### config.mk
export PLATFORM = ihp-sg13g2
export DESIGN_NAME = carfield_mailbox_duplex
export DESIGN_NICKNAME = d
export VERILOG_FILES = /design/src/rtl/carfield_pkg.sv /design/src/rtl/carfield_mailbox_fifo.sv /design/src/rtl/carfield_mailbox_duplex.sv
export SDC_FILE = /design/constraint.sdc
export NUM_CORES = 1
export LEC_CHECK = 0
export ABC_CLOCK_PERIOD_IN_PS = 3600
export BUFFER_PORTS_ARGS = -buffer_cell sg13g2_buf_1
export CAP_MARGIN = 10
export CORE_MARGIN = 20
export CORE_UTILIZATION = 47
export CTS_BUF_LIST = sg13g2_buf_4
export CTS_CLUSTER_DIAMETER = 60
export CTS_CLUSTER_SIZE = 8
export DETAILED_ROUTE_END_ITERATION = 8
export GPL_ROUTABILITY_DRIVEN = 0
export PLACE_DENSITY_LB_ADDON = 0.3
export SLEW_MARGIN = 20
export SYNTH_ARGS = -nofsm -noshare
export SYNTH_HDL_FRONTEND = slang
export SYNTH_HIERARCHICAL = 1
export SYNTH_SLANG_ARGS = --single-unit
### constraint.sdc
create_clock -name clk_i -period 3.6 [get_ports clk_i]
set_clock_uncertainty 0.1 [all_clocks]
set_input_delay 0.72 -clock clk_i [delete_from_list [all_inputs] [get_ports clk_i]]
set_output_delay 0.72 -clock clk_i [all_outputs]
set_load 0.02 [all_outputs]
### src/rtl/carfield_pkg.sv
// Shared Carfield constants used by the duplex host/island mailbox.
// This file holds the register map, the default FIFO depth, the address-map
// placement and the handshake state type.
package carfield_pkg;

   // Default number of words held by each direction's FIFO.
   localparam int unsigned MboxDepth = 8;

   // Per-side register offsets. Every offset is word-aligned.
   localparam logic [7:0] MboxDataOutOffs = 8'h00;
   localparam logic [7:0] MboxDataInOffs  = 8'h04;
   localparam logic [7:0] MboxStatusOffs  = 8'h08;
   localparam logic [7:0] MboxCtrlOffs    = 8'h0C;
   localparam logic [7:0] MboxErrOffs     = 8'h10;

   // Placement of the mailbox in the host address map.
   localparam logic [63:0] MboxBase = 64'h0000_0000_4000_0000;
   localparam logic [63:0] MboxSize = 64'h0000_0000_0000_1000;

   // Slot of the mailbox in the AXI/reg demux.
   localparam int unsigned CarfieldMboxSlvIdx = 6;

   // The host-side mailbox interrupt adds one external-interrupt line.
   localparam int unsigned CarfieldNumExtIrqBase = 1;
   localparam int unsigned MboxExtIrqIdx         = CarfieldNumExtIrqBase;
   localparam int unsigned CarfieldNumExtIrq     = CarfieldNumExtIrqBase + 1;

   // Two-state request/response handshake used by each register port.
   typedef enum logic {
      MboxIdle = 1'b0,
      MboxResp = 1'b1
   } MboxState;

endpackage

### src/rtl/carfield_mailbox_fifo.sv
// One direction of the mailbox: a circular word buffer with a fill counter.
// A push into a full FIFO is ignored, and so is a pop from an empty FIFO.
// Both decisions use the count as it stands before the clock edge.
module carfield_mailbox_fifo #(
   parameter int unsigned Depth     = 8,
   parameter int unsigned DataWidth = 32,
   parameter int unsigned CntWidth  = $clog2(Depth + 1)
) (
   input  logic                 clk_i,
   input  logic                 rst_ni,
   input  logic                 push,
   input  logic [DataWidth-1:0] pushData,
   input  logic                 pop,
   output logic [DataWidth-1:0] headData,
   output logic [CntWidth-1:0]  count,
   output logic                 full,
   output logic                 empty
);

   localparam int unsigned PtrWidth = $clog2(Depth);

   logic [DataWidth-1:0] mem [Depth];
   logic [PtrWidth-1:0]  wrPtr;
   logic [PtrWidth-1:0]  rdPtr;
   logic [CntWidth-1:0]  countQ;
   logic                 doPush;
   logic                 doPop;

   assign full     = (countQ == CntWidth'(Depth));
   assign empty    = (countQ == '0);
   assign doPush   = push & ~full;
   assign doPop    = pop & ~empty;
   assign count    = countQ;
   assign headData = mem[rdPtr];

   // Advance the pointers and keep the count in step. The pointers wrap
   // naturally because Depth is a power of two.
   always_ff @(posedge clk_i or negedge rst_ni) begin
      if (!rst_ni) begin
         wrPtr  <= '0;
         rdPtr  <= '0;
         countQ <= '0;
      end else begin
         if (doPush) wrPtr <= wrPtr + PtrWidth'(1);
         if (doPop)  rdPtr <= rdPtr + PtrWidth'(1);
         case ({doPush, doPop})
            2'b10:   countQ <= countQ + CntWidth'(1);
            2'b01:   countQ <= countQ - CntWidth'(1);
            default: countQ <= countQ;
         endcase
      end
   end

   // The storage array is not reset. Only slots below the count are ever read.
   always_ff @(posedge clk_i) begin
      if (doPush) mem[wrPtr] <= pushData;
   end

endmodule

### src/rtl/carfield_mailbox_duplex.sv
// Bidirectional mailbox between the host (side A) and an island (side B).
// Each side writes into its own outbound FIFO and reads from the other
// side's outbound FIFO. Each side has a register port and a level interrupt.
module carfield_mailbox_duplex
   import carfield_pkg::*;
#(
   parameter int unsigned Depth     = MboxDepth,
   parameter int unsigned DataWidth = 32,
   parameter int unsigned AddrWidth = 5
) (
   input  logic                 clk_i,
   input  logic                 rst_ni,
   input  logic                 a_req_valid_i,
   input  logic                 a_req_write_i,
   input  logic [AddrWidth-1:0] a_req_addr_i,
   input  logic [DataWidth-1:0] a_req_wdata_i,
   output logic                 a_rsp_valid_o,
   output logic [DataWidth-1:0] a_rsp_rdata_o,
   output logic                 a_rsp_error_o,
   output logic                 a_irq_o,
   input  logic                 b_req_valid_i,
   input  logic                 b_req_write_i,
   input  logic [AddrWidth-1:0] b_req_addr_i,
   input  logic [DataWidth-1:0] b_req_wdata_i,
   output logic                 b_rsp_valid_o,
   output logic [DataWidth-1:0] b_rsp_rdata_o,
   output logic                 b_rsp_error_o,
   output logic                 b_irq_o
);

   localparam int unsigned CntWidth = $clog2(Depth + 1);

   // Index 0 is side A and index 1 is side B. FIFO f is the one side f pushes into.
   logic [1:0]                reqValid;
   logic [1:0]                reqWrite;
   logic [1:0][AddrWidth-1:0] reqAddr;
   logic [1:0][DataWidth-1:0] reqWdata;
   logic [1:0]                rspValid;
   logic [1:0]                rspError;
   logic [1:0][DataWidth-1:0] rspRdata;
   logic [1:0]                irq;

   logic [1:0]                fifoPush;
   logic [1:0]                fifoPop;
   logic [1:0]                fifoFull;
   logic [1:0]                fifoEmpty;
   logic [1:0][CntWidth-1:0]  fifoCount;
   logic [1:0][DataWidth-1:0] fifoHead;

   assign reqValid = {b_req_valid_i, a_req_valid_i};
   assign reqWrite = {b_req_write_i, a_req_write_i};
   assign reqAddr  = {b_req_addr_i, a_req_addr_i};
   assign reqWdata = {b_req_wdata_i, a_req_wdata_i};

   assign a_rsp_valid_o = rspValid[0];
   assign a_rsp_rdata_o = rspRdata[0];
   assign a_rsp_error_o = rspError[0];
   assign a_irq_o       = irq[0];
   assign b_rsp_valid_o = rspValid[1];
   assign b_rsp_rdata_o = rspRdata[1];
   assign b_rsp_error_o = rspError[1];
   assign b_irq_o       = irq[1];

   for (genvar f = 0; f < 2; f++) begin : gFifo
      carfield_mailbox_fifo #(
         .Depth     (Depth),
         .DataWidth (DataWidth),
         .CntWidth  (CntWidth)
      ) uFifo (
         .clk_i    (clk_i),
         .rst_ni   (rst_ni),
         .push     (fifoPush[f]),
         .pushData (reqWdata[f]),
         .pop      (fifoPop[f]),
         .headData (fifoHead[f]),
         .count    (fifoCount[f]),
         .full     (fifoFull[f]),
         .empty    (fifoEmpty[f])
      );
   end

   for (genvar s = 0; s < 2; s++) begin : gSide
      localparam int unsigned Peer = 1 - s;

      MboxState             stateQ;
      logic                 accept;
      logic [CntWidth-1:0]  inCount;
      logic [CntWidth-1:0]  outCount;
      logic                 inEmpty;
      logic                 outFull;
      logic [DataWidth-1:0] inHead;
      logic                 irqEnQ;
      logic [CntWidth-1:0]  irqThreshQ;
      logic [CntWidth-1:0]  effThresh;
      logic                 errPushQ;
      logic                 errPopQ;
      logic                 rspValidQ;
      logic                 rspErrorQ;
      logic [DataWidth-1:0] rspRdataQ;
      logic                 irqQ;
      logic [DataWidth-1:0] rdataNext;
      logic                 errorNext;
      logic                 errPushSet;
      logic                 errPopSet;
      logic                 errPushClr;
      logic                 errPopClr;
      logic                 ctrlWrite;

      assign inCount   = fifoCount[Peer];
      assign outCount  = fifoCount[s];
      assign inEmpty   = fifoEmpty[Peer];
      assign outFull   = fifoFull[s];
      assign inHead    = fifoHead[Peer];
      assign effThresh = (irqThreshQ == '0) ? CntWidth'(1) : irqThreshQ;

      assign accept        = (stateQ == MboxIdle) & reqValid[s];
      assign fifoPush[s]   = accept & reqWrite[s] & (reqAddr[s] == AddrWidth'(MboxDataOutOffs));
      assign fifoPop[Peer] = accept & ~reqWrite[s] & (reqAddr[s] == AddrWidth'(MboxDataInOffs));

      assign rspValid[s] = rspValidQ;
      assign rspError[s] = rspErrorQ;
      assign rspRdata[s] = rspRdataQ;
      assign irq[s]      = irqQ;

      // Decode the pending request into its response data, error flag and CSR effects.
      always_comb begin
         rdataNext  = '0;
         errorNext  = 1'b0;
         errPushSet = 1'b0;
         errPopSet  = 1'b0;
         errPushClr = 1'b0;
         errPopClr  = 1'b0;
         ctrlWrite  = 1'b0;
         case (reqAddr[s])
            AddrWidth'(MboxDataOutOffs): begin
               if (reqWrite[s]) errPushSet = outFull;
               else             errorNext  = 1'b1;
            end
            AddrWidth'(MboxDataInOffs): begin
               if (reqWrite[s])  errorNext = 1'b1;
               else if (inEmpty) errPopSet = 1'b1;
               else              rdataNext = inHead;
            end
            AddrWidth'(MboxStatusOffs): begin
               if (reqWrite[s]) begin
                  errorNext = 1'b1;
               end else begin
                  rdataNext[CntWidth-1:0]  = inCount;
                  rdataNext[8 +: CntWidth] = outCount;
                  rdataNext[16]            = inEmpty;
                  rdataNext[17]            = outFull;
               end
            end
            AddrWidth'(MboxCtrlOffs): begin
               if (reqWrite[s]) begin
                  ctrlWrite = 1'b1;
               end else begin
                  rdataNext[0]             = irqEnQ;
                  rdataNext[8 +: CntWidth] = irqThreshQ;
               end
            end
            AddrWidth'(MboxErrOffs): begin
               if (reqWrite[s]) begin
                  errPushClr = reqWdata[s][0];
                  errPopClr  = reqWdata[s][1];
               end else begin
                  rdataNext[0] = errPushQ;
                  rdataNext[1] = errPopQ;
               end
            end
            default: errorNext = 1'b1;
         endcase
      end

      // Accept a request in IDLE, apply its CSR side effects, and present the
      // response for one cycle. A newly raised error takes priority over a W1C clear.
      always_ff @(posedge clk_i or negedge rst_ni) begin
         if (!rst_ni) begin
            stateQ     <= MboxIdle;
            rspValidQ  <= 1'b0;
            rspErrorQ  <= 1'b0;
            rspRdataQ  <= '0;
            irqEnQ     <= 1'b0;
            irqThreshQ <= '0;
            errPushQ   <= 1'b0;
            errPopQ    <= 1'b0;
         end else begin
            case (stateQ)
               MboxIdle: begin
                  if (reqValid[s]) begin
                     stateQ    <= MboxResp;
                     rspValidQ <= 1'b1;
                     rspErrorQ <= errorNext;
                     rspRdataQ <= rdataNext;
                     if (ctrlWrite) begin
                        irqEnQ     <= reqWdata[s][0];
                        irqThreshQ <= reqWdata[s][8 +: CntWidth];
                     end
                     errPushQ <= (errPushQ & ~errPushClr) | errPushSet;
                     errPopQ  <= (errPopQ & ~errPopClr) | errPopSet;
                  end
               end
               MboxResp: begin
                  stateQ    <= MboxIdle;
                  rspValidQ <= 1'b0;
                  rspErrorQ <= 1'b0;
                  rspRdataQ <= '0;
               end
               default: stateQ <= MboxIdle;
            endcase
         end
      end

      // Level interrupt, registered one cycle behind the fill level and error flags.
      always_ff @(posedge clk_i or negedge rst_ni) begin
         if (!rst_ni) irqQ <= 1'b0;
         else         irqQ <= irqEnQ & ((inCount >= effThresh) | errPushQ | errPopQ);
      end
   end

endmodule

## After elaboration in Yosys (flattened, before gate mapping)

Memories as Yosys holds them, arrays and structs flattened.
Cells that the tools add are included.

- Memory bits (writable): 512
- Memories: 2
- Output and inout bits: 70
- Bits of input ports: 80
- Bits in registers: 106

- Add/subtract/negate cells: 8
- Reductions and logical operators: 16
- Muxes and demuxes: 82
- Order comparisons: 2
- Eq/ne operators: 16
- Bitwise logic cells: 40

Memories:

| name | depth | bits a word | rd ports | clocked after Yosys merged registers in | write ports | RTL line | RTL |
|---|---|---|---|---|---|---|---|
| gFifo[0].uFifo.mem | 8 | 32 | 1 | 0 | 1 | carfield_mailbox_fifo.sv:22 | `logic [DataWidth-1:0] mem [Depth];` |
| gFifo[1].uFifo.mem | 8 | 32 | 1 | 0 | 1 | carfield_mailbox_fifo.sv:22 |  |

Operators with widths:

| cell | count |
|---|---|
| 32-bit two-way mux | 6 |
| 32-bit case mux with 2 select lines | 2 |
| 4-bit two-way mux | 12 |
| 1-bit two-way mux | 36 |
| 14-bit two-way mux | 2 |
| 4-bit case mux with 3 select lines | 2 |
| 1-bit bitwise AND | 20 |
| 5-bit by 4-bit equality test with 1-bit output, second input constant | 4 |
| 4-bit zero test | 4 |
| 2-bit case mux with 2 select lines | 4 |
| 4-bit case mux with 2 select lines | 2 |
| 3-bit by 1-bit adder with 3-bit output, second input constant | 4 |
| 1-bit inverter | 12 |
| 1-bit case mux with 2 select lines | 6 |
| 1-bit case mux with 3 select lines | 4 |
| 5-bit by 3-bit equality test with 1-bit output, second input constant | 2 |
| 5-bit equality test, second input constant | 2 |
| 5-bit zero test | 2 |
| 4-bit by 1-bit adder with 4-bit output, second input constant | 2 |
| 4-bit equality test, second input constant | 2 |
| 4-bit >= comparator | 2 |
| 2-bit two-way mux | 4 |
| 1-bit OR | 8 |
| 1-bit case mux with 4 select lines | 2 |
| other kinds (8) | 18 |

## Logic depth before layout (Yosys ltp)

Gate-level depths: netlist of the first run.

- Depth after elaboration: 7
- Depth in mapped cells: 10
- Depth with buffers taken out: 7

## Hierarchy

Netlist of the first run, hierarchy kept.

By module, submodules not included:

| module | cells an instance | times used | sequential area each (µm²) | area an instance (µm²) |
|---|---|---|---|---|
| carfield_mailbox_fifo (gFifo[1].uFifo) | 767 | 1 | 13031.0 | 22681.8 |
| carfield_mailbox_fifo (gFifo[0].uFifo) | 764 | 1 | 13031.0 | 22660.0 |
| carfield_mailbox_duplex | 387 | 1 | 4213.0 | 7048.1 |

## Worst setup path before layout of the first run

No wires, ideal clock.

- Kind: input -> register
- From: input b_req_addr_i[0]
- To: memory gFifo[1].uFifo.mem[3][10]
- Stages on the path: 10
- Arrival: 1.957 ns
- Required time: 3.378 ns
- Library setup time: 0.122 ns
- Path slack: 1.420 ns
- Cells stage by stage: nor4_1 -> nand3_1 -> nor2_1 -> buf_8 -> nand2_1 -> a21oi_2 -> and3_1 -> buf_8 -> buf_16 -> mux2_1

- Longest elaborated chain between the ends: 5

RTL lines:

| what | RTL line | RTL |
|---|---|---|
| from (decl) | carfield_mailbox_duplex.sv:23 | `input logic [AddrWidth-1:0] b_req_addr_i,` |
| 5-bit zero test | carfield_mailbox_duplex.sv:117 | `assign fifoPush[s] = accept & reqWrite[s] & (reqAddr[s] == AddrWidth'(MboxDataOutOffs));` |
| 1-bit bitwise AND | carfield_mailbox_duplex.sv:117 |  |
| named net fifoPush[1] | carfield_mailbox_duplex.sv:43 | `logic [1:0] fifoPush;` |
| 1-bit bitwise AND | carfield_mailbox_fifo.sv:31 | `assign doPush = push & ~full;` |
| 1-bit two-way mux | carfield_mailbox_fifo.sv:56 | `if (doPush) mem[wrPtr] <= pushData;` |
| 1-bit two-way mux (implied by the code) | carfield_mailbox_fifo.sv:56 |  |
| to (decl) | carfield_mailbox_fifo.sv:22 |  |

The timed path passes the listed nets, and every way through them passes these cells.

## Worst setup path after layout of the first run

- From: input b_req_addr_i[0]
- To: memory gFifo[1].uFifo.mem[2][29]

The elaborated chain is that of the path after synthesis.

==> results of run 1 <==
routing by layer:
metal | part of all wire | vias up | global-route usage
Metal4 | 0.011 | 7 | 0.0004528
Metal1 | - | 8642 | -
Metal3 | 0.46 | 191 | 0.1449
Metal2 | 0.53 | 7772 | 0.2074
Metal5 | 0.00046 | - | 0
worst max-delay path, delay by kind of cell:
kind / cells / cell delay [ns]
and+or+nand+nor: 5 / 1.64
muxes: 1 / 0.18
buffers and inverters: 2 / 0.40
state kept, by name, indices dropped and copies added, names as in the netlist:
register / flops
a_rsp_error_o: 1
gSide.errPopQ: 2
a_rsp_rdata_o: 32
a_rsp_valid_o: 1
gFifo.uFifo/mem: 512
b_rsp_rdata_o: 32
gSide.errPushQ: 2
b_rsp_valid_o: 1
gFifo.uFifo/count: 8
gFifo.uFifo/rdPtr: 6
gFifo.uFifo/wrPtr: 6
gSide.stateQ: 2
a_irq_o: 1
b_irq_o: 1
gSide.irqThreshQ: 8
gSide.irqEnQ: 2
b_rsp_error_o: 1
path summary, 6_finish.rpt:
check,start,endpoint
max in group asynchronous,rst_ni,b_rsp_rdata_o[25]$_DFFE_PN0P_
min,gSide[1].stateQ$_DFF_PN0_,b_rsp_valid_o$_DFFE_PN0P_
max reg2reg,gSide[1].stateQ$_DFF_PN0_,gFifo[1].uFifo/mem[2][29]$_DFFE_PP_
min reg2reg,gSide[1].stateQ$_DFF_PN0_,b_rsp_valid_o$_DFFE_PN0P_
max,b_req_addr_i[0],gFifo[1].uFifo/mem[2][29]$_DFFE_PP_
min in group asynchronous,rst_ni,gSide[1].irqThreshQ[1]$_DFFE_PN0P_
placed cells by master, fill, tap and decap left out, drive strengths merged:
cell      n
nor2     32
and2      7
nand2b   12
inv      91
a21o      5
o21ai    22
and3      9
a22oi    72
xnor2     9
tiehi   512
nand3    14
nor2b    16
xor2      4
nand2    52
a21oi    22
mux4    128
and4      4
or2       7
nand3b    4
nand4     8
buf     458
mux2    586
nor3     11
or3       1
nor4      6
a221oi    8
dfrbpq  618
through the flow:
step | cell area [um^2] | power [mW] | hold slack [ns] | instances | setup slack, ns
2_1_floorplan | 56090 | 9.808 | 0.1570 | 2428 | 1.420
3_3_place_gp | 55660 | 9.910 | 0.1754 | 2579 | 0.4878
3_5_place_dp | 55660 | 9.924 | 0.1719 | 2579 | 0.4476
4_1_cts | 57500 | 12.61 | 0.1869 | 2718 | 1.011
5_1_grt | 57500 | 12.93 | 0.1871 | 2718 | 0.8758
6_report | 57500 | 12.58 | 0.1833 | 2718 | 0.9461
cell type report:
class | instances | share of cell area
Inverter | 65 | 0.006153
Clock buffer | 113 | 0.02852
Timing Repair Buffer | 345 | 0.04462
Clock inverter | 26 | 0.003502
Tie cell | 512 | 0.06462
Multi-Input combinational cell | 1039 | 0.3261
Sequential cell | 618 | 0.5265
logic make-up (layout without fill, tap and decap cells):
logic type / Yosys count / after routing / synth area share
flops: 618 / 618 / 0.5779
other cells: 2 / 512 / 0.0002771
simple gates: 183 / 183 / 0.03197
mux: 714 / 714 / 0.2961
xor+xnor: 13 / 13 / 0.003602
compound gates: 129 / 129 / 0.02616
buf+inv: 259 / 549 / 0.06397
power by group:
group | switching (mW) | internal, mW
Combinational | 0.226 | 0.115
Sequential | 0.0527 | 9.39
Clock | 1.60 | 1.20
==> impl_metrics.toml, run 1 <==
[grt]
grt_usage = 0.08675
grt_max_degree = 17
antenna_found_initial = 2
grt_pass1_wl_mm = 140.6
grt_remaining_overflow = 0
grt_pass1_vias = 18420

[floorplanning]
die_area_um2 = 139800
die_w_um = 373.9
fp-row-count = 87
tap_cells = 0
dieHeight_um = 373.9
core-area_um2 = 109700
start_util = 0.4776
io-pin-count = 150

[power]
power_leakage_nw = 3567
ir_worst_vdd_mv = 3.378
p_per_area_nw_per_um2 = 218.8

[clock_network]
clk_path_buf_depth = 3
numCtsBuffers = 101
cts_hold_buf = 0
postCtsSetupBuffers = 0
cts_tree = "done"
clock-root-buffer = "buf_4"
clock_sinks = 618
cts.repair.resized = 0
clk_pin_slew_worst_paths_ns = 0.05
clk_latency_ns = 0.53
h-tree-depth = 4

[run_status]
status = "complete, but fails checks"
violations = "max-fanout violations"

[detailed_routing]
wl_metal4_mm = 1.063
wl_metal3_mm = 42.24
wl_metal2_mm = 49.28
postRouteAntennaNets = 0
wirelength_mm = 92.63
drt_iter0_drc = 732
vias = 16610
wire_per_inst_um = 34.08
via_per_inst = 6.112
drcViolationCount = 0
first_pass_iters = 5

[cells_and_area]
nFillCells = 5678
fin_nets = 2762
syn_to_final_growth_pct = 9.756
diodes = 0
final_util = 0.5242
seqCellArea_um2 = 30280
multi_input_area_um2 = 18750
drive_gt1_frac = 0.06071

[hold_path]
hold_depth = 1
min_path_type = "flip-flop to flip-flop"

[synth]
synth_area_um2 = 52390
yosys_warnings = 5
synth_commonest_cells = "dfrbpq_1, mux2_1, mux4_1, buf_1, a22oi_1"
synthFlopType = "dfrbpq_1"
yosysTopAreaCellShare = 0.5779
ys_top_cells_by_area = "dfrbpq_1, mux2_1, mux4_1"
yosysSeqAreaShare = 0.5779
yosysTopAreaCell = "dfrbpq_1"
syn_inst = 1918
yosysMostFrequentCell = "dfrbpq_1"
synth_cell_types = 38
ys_ff_latch = 618
syn_area_per_cell_um2 = 27.32

[worst_setup_path]
path_cells = "buf_1, nor4_1, nand3_1, nor2_1, nor2b_2, nand4_1, buf_1, mux2_1"
critPathMaxFanout = 8
regToRegSetupSlack_ns = 1.21
cp.required_ns = 3.90
critPathSlowestCell = "nand4_1"
startpoint_type = "input pin"
worstSetupPathType = "input pin to flip-flop"
end_kind = "flip-flop"
reg2regPathDepth = 7
crit_arrival_ns = 2.95
crit_path_max_incr_delay_ns = 0.56
cp_common_cell = "buf_1"

[placed_design]
post-dp-hpwl_mm = 70.29
numPortBuffers = 149

[sta]
hold_viol_final = 0
drv_fanout = 1
fin_tns_setup_ns = 0
timing.fmax_mhz = 376.8
relSlewSlack = 0.7430
finalSetupViolations = 0
rsz0062_at_grt = "no"
drv_slew = 0
fin_crit_sh = 0.7372
finalCriticalPeriod_ns = 2.654
worst_pin_slew_ns = 0.6445

[flow_run]
maxCapViolations = 0
Power figures use the tool's default switching activity.
==> run 2: changes to the inputs <==
Settings changed: ABC_AREA set to 1, ABC_CLOCK_PERIOD_IN_PS 3600 to 2500.
Clock period 3.6 ns to 2.5 ns, I/O delays scaled along.
==> run 2 against run 1 <==
  * The run still ends with max-fanout violations unresolved
  * Design area rose by 2.8%
  * Global-route usage rose by 1.1 points
  * Non-clock buffer count rose by 169
  * Clock power rose by 49%
  * Core utilization rose by 1.4 points
  * Critical path type unchanged
==> impl_metrics.toml, run 2 <==
[sta]
worst_pin_slew_ns = 0.5086
fin_tns_setup_ns = 0
relSlewSlack = 0.7972
drv_fanout = 1
finalCriticalPeriod_ns = 2.106
holdWs_ns = 0.06868
hold_viol_final = 0
drv_slew = 0
timing.fmax_mhz = 474.9
fin_crit_sh = 0.8423
finalSetupViolations = 0
rsz0062_at_grt = "no"

[cells_and_area]
fin_nets = 4061
top_register = "gFifo.uFifo/mem"
nFillCells = 6144
final_common_cell = "dfrbpq_1"
mostFrequentLayoutCells = "dfrbpq_1, nand2_1, o21ai_1, tiehi, buf_1"
syn_to_final_growth_pct = 12.32
multi_input_area_um2 = 17540
diodes = 0
seqCellArea_um2 = 30280
final_util = 0.5383
largest_register_ffs = 512
drive_gt1_frac = 0.06011

[floorplanning]
die_area_um2 = 140400
core-area_um2 = 109900
io-pin-count = 150
die_w_um = 374.7
dieHeight_um = 374.7
fp-row-count = 87
start_util = 0.4792
tap_cells = 0

[power]
ir_worst_vdd_mv = 6.175
total_power_mw = 19.26
power_leakage_nw = 3404
switching_share = 0.1827
p_sw_mw = 3.518
pwr-share-clk = 0.215
p_int_mw = 15.74
p_per_area_nw_per_um2 = 325.6
power_frac_comb = 0.077
pwr-share-seq = 0.708

[synth]
syn_inst = 3057
yosysTopAreaCell = "dfrbpq_1"
yosysSeqAreaShare = 0.5750
yosysTopAreaCellShare = 0.5750
ys_top_cells_by_area = "dfrbpq_1, o21ai_1, nand2_1"
syn_area_per_cell_um2 = 17.22
synthFlopType = "dfrbpq_1"
ys_ff_latch = 618
synth_area_um2 = 52650
yosys_warnings = 5
yosysMostFrequentCell = "dfrbpq_1"
synth_cell_types = 32
synth_commonest_cells = "dfrbpq_1, nand2_1, o21ai_1, inv_1, a21oi_1"

[worst_setup_path]
critPathMaxFanout = 7
critPathSlowestCell = "dlygate4sd3_1"
worstSetupPathType = "input pin to flip-flop"
cp-endpoint = "gFifo[1].uFifo/mem[0][12]$_DFFE_PP_"
crit_path_max_incr_delay_ns = 0.34
crit_start = "b_req_valid_i"
end_kind = "flip-flop"
reg2reg_to = "b_rsp_rdata_o[19]$_DFFE_PN0P_"
crit_arrival_ns = 2.42
path_depth = 14
reg2regPathDepth = 11
cp.required_ns = 2.82
r2r_start = "gFifo[0].uFifo/rdPtr[1]$_DFFE_PN0P_"
crit_family = "buffers and inverters"
regToRegSetupSlack_ns = 0.47
startpoint_type = "input pin"
cp_num_buf_inv = 6
path_cells = "dlygate4sd3_1, buf_1, inv_1, nor2_1, nand2_1, nor2_1, nand2_2, inv_1, nand2_2, nor3_1, buf_1, buf_1, nor2_1, a21oi_1"

[clock_network]
clk_path_buf_depth = 3
clk_latency_ns = 0.55
clock_sinks = 618
clk_pin_slew_worst_paths_ns = 0.06
cts_tree = "done"
numCtsBuffers = 105
postCtsSetupBuffers = 0
cts.repair.resized = 0
clock-root-buffer = "buf_4"
h-tree-depth = 4

[grt]
grt_pass1_wl_mm = 162.7
grt_usage = 0.09798
antenna_found_initial = 1
grt_max_degree = 17
grt_remaining_overflow = 0
grt_pass1_vias = 23240

[run_status]
violations = "max-fanout violations"
status = "complete, but fails checks"

[detailed_routing]
vias = 23110
via_per_inst = 5.741
wirelength_mm = 107.0
postRouteAntennaNets = 0
wire_per_inst_um = 26.57
drt_iter0_drc = 1179
drcViolationCount = 0
first_pass_iters = 5

[placed_design]
post-dp-hpwl_mm = 82.73
numPortBuffers = 149

[flow_run]
maxCapViolations = 0

[hold_path]
min_path_type = "input pin to flip-flop"
-- run 2: worst min-delay path by stage --
stage,start,to,slack [ns],cells after the start
final,b_req_wdata_i[5],gFifo[1].uFifo/mem[0][5]$_DFFE_PP_,0.07,3
after global routing,b_req_wdata_i[2],gFifo[1].uFifo/mem[0][2]$_DFFE_PP_,0.002,3
after CTS,b_req_wdata_i[23],gFifo[1].uFifo/mem[4][23]$_DFFE_PP_,0.002,3
after detailed placement,gFifo[0].uFifo/mem[1][26]$_DFFE_PP_,gFifo[0].uFifo/mem[1][26]$_DFFE_PP_,0.18,2
after global placement,gFifo[0].uFifo/mem[5][26]$_DFFE_PP_,gFifo[0].uFifo/mem[5][26]$_DFFE_PP_,0.17,2
after floorplan,gSide[1].irqEnQ$_DFFE_PN0P_,b_irq_o$_DFF_PN0_,0.16,2
-- run 2: area by class of cell --
cell class | count | share of cell area
Tie cell | 512 | 0.06283
Inverter | 275 | 0.02586
Clock buffer | 113 | 0.02774
Sequential cell | 618 | 0.5119
Timing Repair Buffer | 514 | 0.06983
Clock inverter | 39 | 0.005246
Multi-Input combinational cell | 1955 | 0.2966
-- run 2: metal layers --
layer | part of all wire | routed length [um] | track usage | vias to the layer above
Metal5 | 0.00019 | 20 | 0 | -
Metal2 | 0.52 | 55580 | 0.2415 | 10460
Metal4 | 0.043 | 4605 | 0.003571 | 4
Metal1 | - | - | - | 12140
Metal3 | 0.44 | 46770 | 0.1556 | 509
-- run 2: per-stage QoR --
stage                     worst slack [ns]  instance area [um^2]  instances
after global routing                0.2671                 59140       4026
final                               0.3942                 59140       4026
after floorplan                     0.7582                 56350       3567
after global placement              0.2030                 56860       3854
after detailed placement            0.1959                 56860       3854
after CTS                           0.4426                 58980       4016
-- run 2: tightest hold or removal path: stages --
cell     delay, ns
buf_1         0.08
nand2_1       0.05
o21ai_1       0.04
-- run 2: power groups by stage --
| stage | sequential [mW] | combinational (mW) | clock [mW] |
|---|---|---|---|
| finish | 13.6 | 1.48 | 4.15 |
| global route | 13.6 | 1.67 | 4.55 |
| CTS | 13.6 | 1.46 | 4.18 |
| detailed placement | 13.8 | 1.45 | 0 |
| global placement | 13.8 | 1.43 | 0 |
| floorplan | 13.8 | 0.963 | 0 |
-- run 2: logic make-up (layout without fill, tap and decap cells) --
group                     count (synthesis)  in the layout  synth area share
xor gates and xnor gates                 17             17          0.004687
muxes                                    26             26          0.008960
buffers and inverters                   482            941           0.09163
and+or+nand+nor                         937            937            0.1370
other                                     2            512         0.0002757
DFF                                     618            618            0.5750
AOI/OAI and AO/OA                       975            975            0.1824
-- run 2: repair_timing --
item | CTS | global route
endpoints found under the setup margin | 0 | 0
hold buffers | 10 | 10
endpoints found under the hold margin | 17 | 20
==> run 3: changes to the inputs <==
Settings changed: ABC_CLOCK_PERIOD_IN_PS 2500 to 2200.
Clock period 2.5 ns to 2.2 ns, I/O delays scaled along.
==> run 3 against run 2 <==
  * The flow still finishes with violations (max-fanout violations)
  * Critical path depth is 2 higher
  * Die area stayed put
  * Worst hold slack better by 0.0039 ns
  * Power is 14% higher
  * Largest cell class unchanged
==> impl_metrics.toml, run 3 (same netlist as run 2, synthesis figures left out) <==
[grt]
grt_remaining_overflow = 0
grt_usage = 0.09771
grt_max_degree = 17
grt_pass1_wl_mm = 163.2
grt_pass1_vias = 23400
antenna_found_initial = 1

[flow_run]
maxCapViolations = 0

[sta]
fin_tns_setup_ns = 0
rsz0062_at_grt = "no"
relSlewSlack = 0.8325
finalSetupViolations = 0
holdWs_ns = 0.07261
drv_slew = 0
worst_pin_slew_ns = 0.4199
drv_fanout = 1
finalCriticalPeriod_ns = 2.072
timing.fmax_mhz = 482.5
hold_viol_final = 0
fin_crit_sh = 0.9420
worst_slack_ns = 0.1275

[cells_and_area]
mostFrequentLayoutCells = "dfrbpq_1, nand2_1, o21ai_1, tiehi, buf_1"
diodes = 0
final_util = 0.5450
final_common_cell = "dfrbpq_1"
drive_gt1_frac = 0.06946
largest_register_ffs = 512
fin_nets = 4107
syn_to_final_growth_pct = 13.73
top_register = "gFifo.uFifo/mem"

[detailed_routing]
wire_per_inst_um = 26.22
postRouteAntennaNets = 0
vias = 23310
wl_metal4_mm = 3.607
top_layer_used = "Metal5"
wl_metal2_mm = 56.45
drcViolationCount = 0
via_per_inst = 5.721
first_pass_iters = 5
wl_metal3_mm = 46.56
drt_iter0_drc = 1168
wirelength_mm = 106.8

[clock_network]
postCtsSetupBuffers = 0
h-tree-depth = 4
clk_pin_slew_worst_paths_ns = 0.06
clock_sinks = 618
cts_tree = "done"
numCtsBuffers = 106
clock-root-buffer = "buf_4"
clk_latency_ns = 0.54
clk_path_buf_depth = 3

[floorplanning]
die_area_um2 = 140400
core-area_um2 = 109900
fp-row-count = 87
die_w_um = 374.7
tap_cells = 0
io-pin-count = 150
dieHeight_um = 374.7
start_util = 0.4792

[worst_setup_path]
worstSetupPathType = "input pin to flip-flop"
cp_common_cell = "buf_8"
critPathMaxFanout = 8
crit_path_max_incr_delay_ns = 0.35
end_kind = "flip-flop"
path_cells = "dlygate4sd3_1, buf_1, inv_1, nor2_1, nand2_1, nor2_1, nand2_2, inv_1, nand2_2, nor3_1, buf_8, buf_8, buf_8, buf_1, nand2_1, o21ai_1"
critPathSlowestCell = "dlygate4sd3_1"
crit_arrival_ns = 2.38
cp_num_buf_inv = 8
crit_family = "buffers and inverters"
startpoint_type = "input pin"
cp.required_ns = 2.50

[run_status]
violations = "max-fanout violations"
status = "complete, but fails checks"

[power]
power_leakage_nw = 3371
ir_worst_vdd_mv = 7.453
p_per_area_nw_per_um2 = 366.1

[placed_design]
post-dp-hpwl_mm = 82.33
post-place-ws_ns = -0.01286
numPortBuffers = 149

[hold_path]
min_path_type = "input pin to flip-flop"
[run 3: cell count changes in the layout (fill, tap and decap cells not counted), moves of 5 or more]
cell           delta
inv_2             +7
buf_2             +5
inv_1             -5
buf_8             +6
dlygate4sd3_1    +14
buf_4            +22
[run 3: timing repair]
item                                   CTS  global route
resized for setup                        0             0
hold buffers                            30             4
endpoints found under the hold margin   61             6
[run 3: final timing paths]
check                                                    start                                  end  slack [ns]  cells past startpoint
hold reg to reg                  a_rsp_rdata_o[20]$_DFFE_PN0P_        a_rsp_rdata_o[20]$_DFFE_PN0P_        0.19                      2
setup / recovery                                 b_req_valid_i  gFifo[1].uFifo/mem[1][31]$_DFFE_PP_        0.13                     16
hold / removal                               b_req_wdata_i[16]  gFifo[1].uFifo/mem[5][16]$_DFFE_PP_        0.07                      3
max in group asynchronous                               rst_ni  gFifo[0].uFifo/count[0]$_DFFE_PN0P_        1.28                      3
setup reg to reg           gFifo[1].uFifo/rdPtr[0]$_DFFE_PN0P_        a_rsp_rdata_o[20]$_DFFE_PN0P_        0.24                      8
min in group asynchronous                               rst_ni         b_rsp_rdata_o[4]$_DFFE_PN0P_        0.29                      1
[run 3: metrics by stage]
step	instances	area, um^2	power (mW)
finish	4074	59880	21.92
global route	4074	59880	22.60
CTS	4070	59810	21.94
detailed placement	3885	57350	17.39
global placement	3884	57350	17.37
floorplan	3567	56350	16.77
[run 3: cell type report]
cell class | instances | area (um^2)
multi-input cells | 1955 | 17540
clock buffers | 113 | 1640
tie cells | 512 | 3716
flip-flops and latches | 618 | 30280
repair buffers | 559 | 4850
fillers | 6113 | 49990
clock inverters | 42 | 330.2
inverters | 275 | 1530
[run 3: power by group]
part / switching (mW) / internal, mW
clock: 2.70 / 2.00
sequential: 0.161 / 15.3
combinational: 1.14 / 0.577
[run 3: metal layers]
metal / GRT usage / vias to the layer above
Metal5: 0.0002882 / -
Metal2: 0.2447 / 10540
Metal3: 0.1538 / 509
Metal4: 0.0009224 / 12
Metal1: - / 12240
[run 3: worst min-delay path, cell delays in order]
cell	delay (ns)
buf_1	0.11
nand2_1	0.07
o21ai_1	0.04
